===== src/rtl/uart_rx_cond_pkg.sv =====
// Shared constants and helpers for the UART RX line conditioner.
package uart_rx_cond_pkg;

    localparam logic        LINE_IDLE_LVL   = 1'b1;
    localparam int unsigned DEF_SYNC_STAGES = 2;
    localparam int unsigned DEF_FILT_WD     = 4;
    localparam int unsigned DEF_BRK_WD      = 12;
    localparam int unsigned DEF_GCNT_WD     = 8;

    // Increment v, holding at the all-ones value of a wd-bit counter.
    function automatic logic [31:0] sat_inc(input logic [31:0] v, input int unsigned wd);
        logic [31:0] max_v;
        max_v = (wd >= 32) ? '1 : ((32'd1 << wd) - 32'd1);
        return (v >= max_v) ? v : v + 32'd1;
    endfunction

endpackage


===== src/rtl/uart_rx_conditioner_sync.sv =====
// Multi-stage single-bit synchroniser; resets to the idle line level.
module rx_bit_sync
    import uart_rx_cond_pkg::*;
#(
    parameter int unsigned SYNC_STAGES = DEF_SYNC_STAGES
) (
    input  logic clk,
    input  logic rst,
    input  logic d,
    output logic q
);

    logic [SYNC_STAGES-1:0] sync_q;
    logic [SYNC_STAGES-1:0] sync_d;

    always_comb begin
        sync_d = {sync_q[SYNC_STAGES-2:0], d};
    end

    always_ff @(posedge clk or posedge rst) begin
        if (rst) begin
            sync_q <= {SYNC_STAGES{LINE_IDLE_LVL}};
        end else begin
            sync_q <= sync_d;
        end
    end

    assign q = sync_q[SYNC_STAGES-1];

endmodule


===== src/rtl/uart_rx_conditioner.sv =====
// RX line conditioner: synchroniser, stability filter, edge pulses,
// break/idle detection and saturating glitch counter.
module uart_rx_conditioner
    import uart_rx_cond_pkg::*;
#(
    parameter int unsigned SYNC_STAGES = DEF_SYNC_STAGES,
    parameter int unsigned FILT_WD     = DEF_FILT_WD,
    parameter int unsigned BRK_WD      = DEF_BRK_WD,
    parameter int unsigned GCNT_WD     = DEF_GCNT_WD
) (
    input  logic               CLK,
    input  logic               RST,
    input  logic               RX_IN_A,
    input  logic               EN,
    input  logic [FILT_WD-1:0] FILT_LEN,
    input  logic [BRK_WD-1:0]  BRK_LEN,
    input  logic [BRK_WD-1:0]  IDLE_LEN,
    input  logic               CLR_CNT,
    output logic               RX_OUT,
    output logic               FALL_PULSE,
    output logic               RISE_PULSE,
    output logic               BRK_DET,
    output logic               BRK_END,
    output logic               IDLE,
    output logic [GCNT_WD-1:0] GLITCH_CNT
);

    localparam logic [FILT_WD:0] FONE = 1;

    logic               s_sync;
    logic               rx_out_q,  rx_out_d;
    logic [FILT_WD-1:0] fcnt_q,    fcnt_d;
    logic [GCNT_WD-1:0] gcnt_q,    gcnt_d;
    logic [BRK_WD-1:0]  lcnt_q,    lcnt_d;
    logic [BRK_WD-1:0]  hcnt_q,    hcnt_d;
    logic               fall_q,    fall_d;
    logic               rise_q,    rise_d;
    logic               brk_det_q, brk_det_d;
    logic               brk_end_q, brk_end_d;
    logic               idle_q,    idle_d;
    logic [FILT_WD-1:0] eff;
    logic [FILT_WD:0]   fcnt_inc;
    logic               glitch_inc;

    rx_bit_sync #(.SYNC_STAGES(SYNC_STAGES)) u_sync (
        .clk (CLK),
        .rst (RST),
        .d   (RX_IN_A),
        .q   (s_sync)
    );

    always_comb begin
        rx_out_d   = rx_out_q;
        fcnt_d     = fcnt_q;
        glitch_inc = 1'b0;
        eff        = (FILT_LEN == '0) ? FONE[FILT_WD-1:0] : FILT_LEN;
        fcnt_inc   = {1'b0, fcnt_q} + FONE;

        // Bypass keeps fcnt at zero, so an EN toggle always restarts the filter.
        if (!EN) begin
            rx_out_d = s_sync;
            fcnt_d   = '0;
        end else if (s_sync != rx_out_q) begin
            if (fcnt_inc >= {1'b0, eff}) begin
                rx_out_d = s_sync;
                fcnt_d   = '0;
            end else begin
                fcnt_d = fcnt_inc[FILT_WD-1:0];
            end
        end else begin
            fcnt_d     = '0;
            glitch_inc = (fcnt_q != '0);
        end

        if (CLR_CNT) begin
            gcnt_d = '0;
        end else if (glitch_inc) begin
            gcnt_d = GCNT_WD'(sat_inc(32'(gcnt_q), GCNT_WD));
        end else begin
            gcnt_d = gcnt_q;
        end

        lcnt_d = rx_out_d ? '0 : BRK_WD'(sat_inc(32'(lcnt_q), BRK_WD));
        hcnt_d = rx_out_d ? BRK_WD'(sat_inc(32'(hcnt_q), BRK_WD)) : '0;

        fall_d    = rx_out_q & ~rx_out_d;
        rise_d    = ~rx_out_q & rx_out_d;
        brk_det_d = ~rx_out_d & (brk_det_q | ((BRK_LEN != '0) && (lcnt_d >= BRK_LEN)));
        brk_end_d = brk_det_q & rx_out_d;
        idle_d    = rx_out_d & (idle_q | ((IDLE_LEN != '0) && (hcnt_d >= IDLE_LEN)));
    end

    always_ff @(posedge CLK or posedge RST) begin
        if (RST) begin
            rx_out_q  <= LINE_IDLE_LVL;
            fcnt_q    <= '0;
            gcnt_q    <= '0;
            lcnt_q    <= '0;
            hcnt_q    <= '0;
            fall_q    <= 1'b0;
            rise_q    <= 1'b0;
            brk_det_q <= 1'b0;
            brk_end_q <= 1'b0;
            idle_q    <= 1'b0;
        end else begin
            rx_out_q  <= rx_out_d;
            fcnt_q    <= fcnt_d;
            gcnt_q    <= gcnt_d;
            lcnt_q    <= lcnt_d;
            hcnt_q    <= hcnt_d;
            fall_q    <= fall_d;
            rise_q    <= rise_d;
            brk_det_q <= brk_det_d;
            brk_end_q <= brk_end_d;
            idle_q    <= idle_d;
        end
    end

    assign RX_OUT     = rx_out_q;
    assign FALL_PULSE = fall_q;
    assign RISE_PULSE = rise_q;
    assign BRK_DET    = brk_det_q;
    assign BRK_END    = brk_end_q;
    assign IDLE       = idle_q;
    assign GLITCH_CNT = gcnt_q;

endmodule


===== config.mk =====
export PLATFORM = ihp-sg13g2
export DESIGN_NAME = uart_rx_conditioner
export DESIGN_NICKNAME = d
export VERILOG_FILES = /design/src/rtl/uart_rx_cond_pkg.sv /design/src/rtl/uart_rx_conditioner_sync.sv /design/src/rtl/uart_rx_conditioner.sv
export SDC_FILE = /design/constraint.sdc
export NUM_CORES = 1
export LEC_CHECK = 0
export ABC_AREA = 1
export BUFFER_PORTS_ARGS = -buffer_cell sg13g2_buf_2
export CORE_MARGIN = 30
export CORE_UTILIZATION = 40
export CTS_CLUSTER_SIZE = 7
export DETAILED_ROUTE_END_ITERATION = 8
export GPL_TIMING_DRIVEN = 0
export PLACE_DENSITY = 0.61
export SKIP_CTS_REPAIR_TIMING = 1
export SLEW_MARGIN = 0
export SYNTH_ARGS = -nofsm -noshare
export SYNTH_HDL_FRONTEND = slang
export SYNTH_SLANG_ARGS = --single-unit

===== constraint.sdc =====
create_clock -name CLK -period 2.63 [get_ports CLK]
set_input_delay 0 -clock CLK [delete_from_list [all_inputs] [get_ports CLK]]
set_output_delay 0 -clock CLK [all_outputs]
set_load 0.01 [all_outputs]

* Word level (Yosys, flattened, before mapping)
Index checks and enable logic that the tools add are counted.
Storage, ports and cells: bits in read-only memories 0, memories 0, memory bits (writable) 0, output and inout port bits 14, input port bits 33, latch bits 0, logic and storage cells 56, register bits 44
Operators by class: reduce and logical (&&, ||, !) cells 8, shift operators 0, add/subtract/negate cells 4, $mul 0, bitwise gates (word level) 9, order comparisons 6, equality and inequality tests 2, mux-type cells 16, div/mod/pow operators 0
Operators by type and width (number):
- 2-to-1 mux 12 bit | 4
- adder 12 x 1 -> 12 bit, second input constant | 2
- greater-or-equal comparator 12 bit | 2
- greater-or-equal comparator 12 bit, second input constant | 2
- 2-to-1 mux 8 bit | 3
- nonzero test 12 bit | 2
- 2-to-1 mux 4 bit | 4
- adder 8 x 1 -> 8 bit, second input constant | 1
- greater-or-equal comparator 8 bit, second input constant | 1
- adder 4 x 1 -> 5 bit, second input constant | 1
- AND 1 bit | 5
- greater-or-equal comparator 5 x 4 -> 1 bit | 1
- 2-to-1 mux 1 bit | 5
- logical NOT 4 bit | 1
- nonzero test 4 bit | 1
- logical AND 1 bit | 2
- inequality test 2 bit, second input constant | 1
- NOT 1 bit | 2
- bitwise OR 1 bit | 2
- AND reduction 2 bit | 1
- nonzero test 2 bit | 1
- inequality test 1 bit | 1

* Logic depth before layout (Yosys ltp)
depth in word-level cells 11, mapped depth 25, mapped depth without buffers 25

* Modules after synthesis
A second synthesis with hierarchy kept.
Second synthesis, totals: cells, all modules 334, area, all modules 4653.6 um^2
By module, submodules not included:
- uart_rx_conditioner | cells each 329, area each 4533.8 um^2, instances 1
- rx_bit_sync | cells each 5, area each 119.8 um^2, instances 1

* Worst setup path before layout
Ideal clock, no wire load.
kind register to register, from register hcnt_q[0], to register idle_q, in the netlist IDLE, period minus slack after synthesis 1.806 ns, path buffers 1, cell stages (with the launch flop) 22, slack 0.824 ns, setup time 0.121 ns, arrival 1.685 ns, path through dfrbpq_1 > nand2_2 > nor3_2 > nand4_1 > nor3_2 > nand4_1 > buf_4 > nand2_2 > nand3_1 > nand2_1 > nand2_1 > nand2_1 > nand2_1 > nand2_1 > nand2_1 > nand2_1 > nand2_2 > nand2_2 > nand2_2 > nand2_2 > nand2_2 > a21oi_2
On the way: longest elaborated chain between the ends 7, elaborated cells between the ends (all ways) 8, those cells by class 1 x add/sub; 2 x order compare; 2 x mux; 2 x bitwise; 1 x reduce/logical
Ends and longest elaborated chain:
- start: declaration | RTL line uart_rx_conditioner.sv:35 | logic [BRK_WD-1:0] hcnt_q, hcnt_d;
- start signal: assignment | RTL line uart_rx_conditioner.sv:110 | hcnt_q <= hcnt_d;
- adder 12 x 1 -> 12 bit or greater-or-equal comparator 12 bit (tied branches) | RTL line uart_rx_cond_pkg.sv:14 | return (v >= max_v) ? v : v + 32'd1;
- 2-to-1 mux 12 bit * | RTL line uart_rx_cond_pkg.sv:14
- 2-to-1 mux 12 bit * | RTL line uart_rx_conditioner.sv:84 | hcnt_d = rx_out_d ? BRK_WD'(sat_inc(32'(hcnt_q), BRK_WD)) : '0;
- greater-or-equal comparator 12 bit * | RTL line uart_rx_conditioner.sv:90 | idle_d = rx_out_d & (idle_q | ((IDLE_LEN != '0) && (hcnt_d >= IDLE_LEN)));
- logical AND 1 bit * | RTL line uart_rx_conditioner.sv:90
- bitwise OR 1 bit * | RTL line uart_rx_conditioner.sv:90
- AND 1 bit * | RTL line uart_rx_conditioner.sv:90
- net idle_d | RTL line uart_rx_conditioner.sv:40 | logic idle_q, idle_d;
- end signal: assignment | RTL line uart_rx_conditioner.sv:115 | idle_q <= idle_d;
- end: declaration | RTL line uart_rx_conditioner.sv:40
Mark *: on every way through the listed nets, which the timed path passes. The rest lies on a longest branch. A chain may end at the register's enable or synchronous reset.

* Worst setup path after layout
Same ends and word-level chain as after synthesis.

==> impl_table.tex <==
\begin{tabular}{lr}
\hline
Metric & Value \\
\hline
\multicolumn{2}{l}{\textbf{Floorplanning}} \\
Total die area & 28100 um2 \\
Well Taps & 0 \\
Core Box Area & 11300 um2 \\
Width of the die & 168 um \\
Starting density of the core & 0.410 \\
Standard-cell rows & 28 \\
Overall die height & 168 um \\
IO Pins & 47 \\
\multicolumn{2}{l}{\textbf{Cells and area}} \\
Fraction of final layout cells sized beyond drive strength 1 & 0.198 \\
Number of antenna repair diodes & 0 \\
Most frequent cells in the layout & sg13g2\_inv\_1, sg13g2\_buf\_2, sg13g2\_nand2\_1, sg13g2\_dfrbpq\_1, sg13g2\_nor2\_1 \\
Number of non-filler instances in the completed layout & 409 \\
Syn-to-layout area delta & 14.9\% \\
Commonest non-fill, non-tap cell in the layout & sg13g2\_inv\_1 \\
Total Nets Final & 440 \\
\multicolumn{2}{l}{\textbf{Route}} \\
Average wire per cell in the routed design & 21.6 um \\
Metal2 Routed Length & 4.81 mm \\
DR WL Metal3 & 3.93 mm \\
Metal4 routed WL & 99 um \\
Iteration-0 DRC count of the detailed router & 95 \\
DRC errors left & 0 \\
Number of optimization iterations in the first detailed-route pass & 4 \\
Total wirelength of the detailed-routed design & 8.84 mm \\
Detailed-route via count & 2199 \\
Via-to-Cell Ratio & 5.38 \\
Number of nets with antenna violations after detailed routing & 0 \\
\multicolumn{2}{l}{\textbf{STA}} \\
Transition at the pin with the smallest max-transition slack & 0.281 ns \\
Relative slew slack & 0.888 \\
Shortest clock period the worst path allows after layout & 2.34 ns \\
Clock skew after layout & 0.00446 ns \\
Setup tns final & 0 ns \\
Achievable frequency & 0.427 GHz \\
Count of final setup violators & 0 \\
Final critical-path share of the clock period & 0.890 \\
Max-slew violation count & 0 \\
RSZ-0062 raised after global routing & false \\
Number of max-fanout violations in the final report & 0 \\
Number of hold violations in the final report & 0 \\
\multicolumn{2}{l}{\textbf{GRT}} \\
Global-route wire length before repair & 14.0 mm \\
Residual overflow from global routing & 0 \\
Metal3 capacity usage during global routing & 0.0701 \\
Largest net degree at the start of global routing & 9 \\
GR Layer Usage Metal2 & 0.106 \\
Antenna violations before repair & 0 \\
Metal4 usage in global routing & 0 \\
Most utilized layer in the global route result & Metal2 \\
Combined global-route utilization of all metal layers & 0.0431 \\
Via count of the first global-routing pass & 2323 \\
\multicolumn{2}{l}{\textbf{Placement}} \\
Detail Placement HPWL & 7.23 mm \\
Routability Congestion & 0.510 \\
\# port buffers & 46 \\
Cell count after placement & 394 \\
\multicolumn{2}{l}{\textbf{Setup path}} \\
Arrival time worst endpoint & 2.45 ns \\
Worst-path maximum fanout & 8 \\
Flop-to-flop setup slack & 0.29 ns \\
Slowest cell on the critical path & sg13g2\_nand4\_1 \\
Buf/Inv on CP & 2 \\
Critical Path Source Type & flip-flop \\
Endpoint kind of the worst setup timing path & flip-flop \\
Family with the most delay on the worst path & simple AND/OR/NAND/NOR gates \\
Cell-by-cell listing of the critical path & nand2\_2, nor3\_2, nand4\_1, nor3\_2, nand4\_1, buf\_4, buf\_1, nand2\_2, nand3\_1, nand2\_1, nand2\_1, nand2\_1, nand2\_1, nand2\_1, nand2\_1, nand2\_1, nand2\_2, nand2\_2, nand2\_2, nand2\_2, nand2\_2, a21oi\_2 \\
Worst setup path class & reg2reg \\
Worst endpoint required time & 2.74 ns \\
Maximum single-stage delay on the critical path & 0.29 ns \\
\multicolumn{2}{l}{\textbf{Logic synthesis}} \\
Yosys warns & 1 \\
FF+latch count, synth & 44 \\
Synth area leader & sg13g2\_dfrbpq\_1 \\
Number of cells produced by synthesis & 336 \\
Mapped Area & 4640 um2 \\
Share of synthesized area occupied by flip-flops and latches & 0.464 \\
Nets in the synthesized netlist & 369 \\
Fraction of synthesized cell area taken by the top area cell type & 0.464 \\
Per-instance average area after synthesis & 13.8 um2 \\
Top cells by area in the synthesized netlist & sg13g2\_dfrbpq\_1, sg13g2\_inv\_1, sg13g2\_nand2\_1 \\
Distinct cell type count after synthesis & 22 \\
\multicolumn{2}{l}{\textbf{Power and ir drop}} \\
Static power due to leakage & 0.394 uW \\
Power Dens Cells & 259 nW/um2 \\
Worst VDD drop & 2.61 mV \\
Total design power & 1380 uW \\
\multicolumn{2}{l}{\textbf{Clock network}} \\
Clock input transition at the sequential cells of the worst setup and hold paths & 0.04 ns \\
Clock network latency to the later pin of the worst-skew pair & 0.23 ns \\
Clock Path Buffers & 2 \\
Max H-tree Level & 3 \\
Master cell of the clock root buffer & sg13g2\_buf\_4 \\
Clock buffers created by TritonCTS & 9 \\
Clock sinks & 44 \\
TritonCTS clock tree & built \\
\multicolumn{2}{l}{\textbf{Job}} \\
Max-Cap Viols & 0 \\
\multicolumn{2}{l}{\textbf{Worst hold path}} \\
Tightest Hold Check Type & in2reg \\
\multicolumn{2}{l}{\textbf{Status}} \\
Run status & complete, no violations \\
\hline
\end{tabular}
==> synth_stat cells <==
master and instances:
sg13g2_nor2_1 39, sg13g2_buf_4 4, sg13g2_nand3_1 8, sg13g2_a21oi_2 6, sg13g2_xor2_1 1, sg13g2_o21ai_1 13
sg13g2_and2_1 1, sg13g2_nor2b_1 2, sg13g2_nor3_2 4, sg13g2_xnor2_1 16, sg13g2_nand2_2 9, sg13g2_nor3_1 10
sg13g2_nand4_1 5, sg13g2_inv_1 67, sg13g2_buf_2 1, sg13g2_dfrbpq_1 44, sg13g2_nor4_1 4, sg13g2_nand2_1 48
sg13g2_nand3b_1 4, sg13g2_a21oi_1 34, sg13g2_a22oi_1 9, sg13g2_nand2b_1 7
==> layout make-up <==
| class | instances | area, um2 |
|---|---|---|
| multi-input combinational | 220 | 2060 |
| clock inverter | 4 | 21.8 |
| timing repair buffer | 60 | 541 |
| clock buffer | 9 | 131 |
| sequential | 44 | 2160 |
| fill | 698 | 5990 |
| buffer | 5 | 67.1 |
| inverter | 67 | 365 |
==> stage by stage <==
| stage | hold slack (ns) | setup slack (ns) | area [um2] | utilization |
|---|---|---|---|---|
| after global routing | 0.0173 | 0.0275 | 5340 | 0.471 |
| after CTS | -0.134 | 0.187 | 5300 | 0.468 |
| final | 0.0234 | 0.289 | 5340 | 0.471 |
| after global placement | 0.111 | 0.474 | 5060 | 0.447 |
| after floorplan | 0.0508 | 0.824 | 4640 | - |
| after detailed placement | 0.111 | 0.205 | 5150 | 0.454 |
==> worst paths after layout <==
check	from	endpoint	depth (start not counted)
min in group asynchronous	RST	GLITCH_CNT[2]$_DFFE_PP0P_	3
max reg2reg	hcnt_q[0]$_DFF_PP0_	IDLE$_DFF_PP0_	22
max	hcnt_q[0]$_DFF_PP0_	IDLE$_DFF_PP0_	22
max in group asynchronous	RST	lcnt_q[5]$_DFF_PP0_	4
min	BRK_LEN[11]	BRK_DET$_DFF_PP0_	4
min reg2reg	u_sync.sync_q[0]$_DFF_PP1_	u_sync.sync_q[1]$_DFF_PP1_	0
==> routing by layer <==
layer   share of wire  vias up
Metal1              -     1245
Metal4          0.011        0
Metal3           0.44       20
Metal5              0        -
Metal2           0.54      934
==> registers in the layout, summed over array words and instances (netlist names) <==
register / flops
RISE_PULSE: 1
IDLE: 1
BRK_END: 1
FALL_PULSE: 1
hcnt_q: 12
fcnt_q: 4
GLITCH_CNT: 8
RX_OUT: 1
lcnt_q: 12
u_sync.sync_q: 2
BRK_DET: 1
==> worst reg2reg max path: cells and delay by family, from the launching register on <==
| family | cells | stage delay [ns] |
|---|---|---|
| AND/OR/NAND/NOR | 19 | 1.62 |
| buffers and inverters | 2 | 0.31 |
| flip-flops | 1 | 0.23 |
| AO/OA/AOI/OAI | 1 | 0.06 |
==> logic make-up after synthesis <==
kind of cell | share of synthesized area
compound gates | 0.132
simple gates | 0.258
buf+inv | 0.0930
flops | 0.464
xor+xnor | 0.0531
==> power breakdown <==
group | switching [uW] | internal [uW]
logic | 87.2 | 63.8
registers | 12.3 | 940
clock network | 151 | 130
No activity file was read; power rests on OpenSTA's default activity.
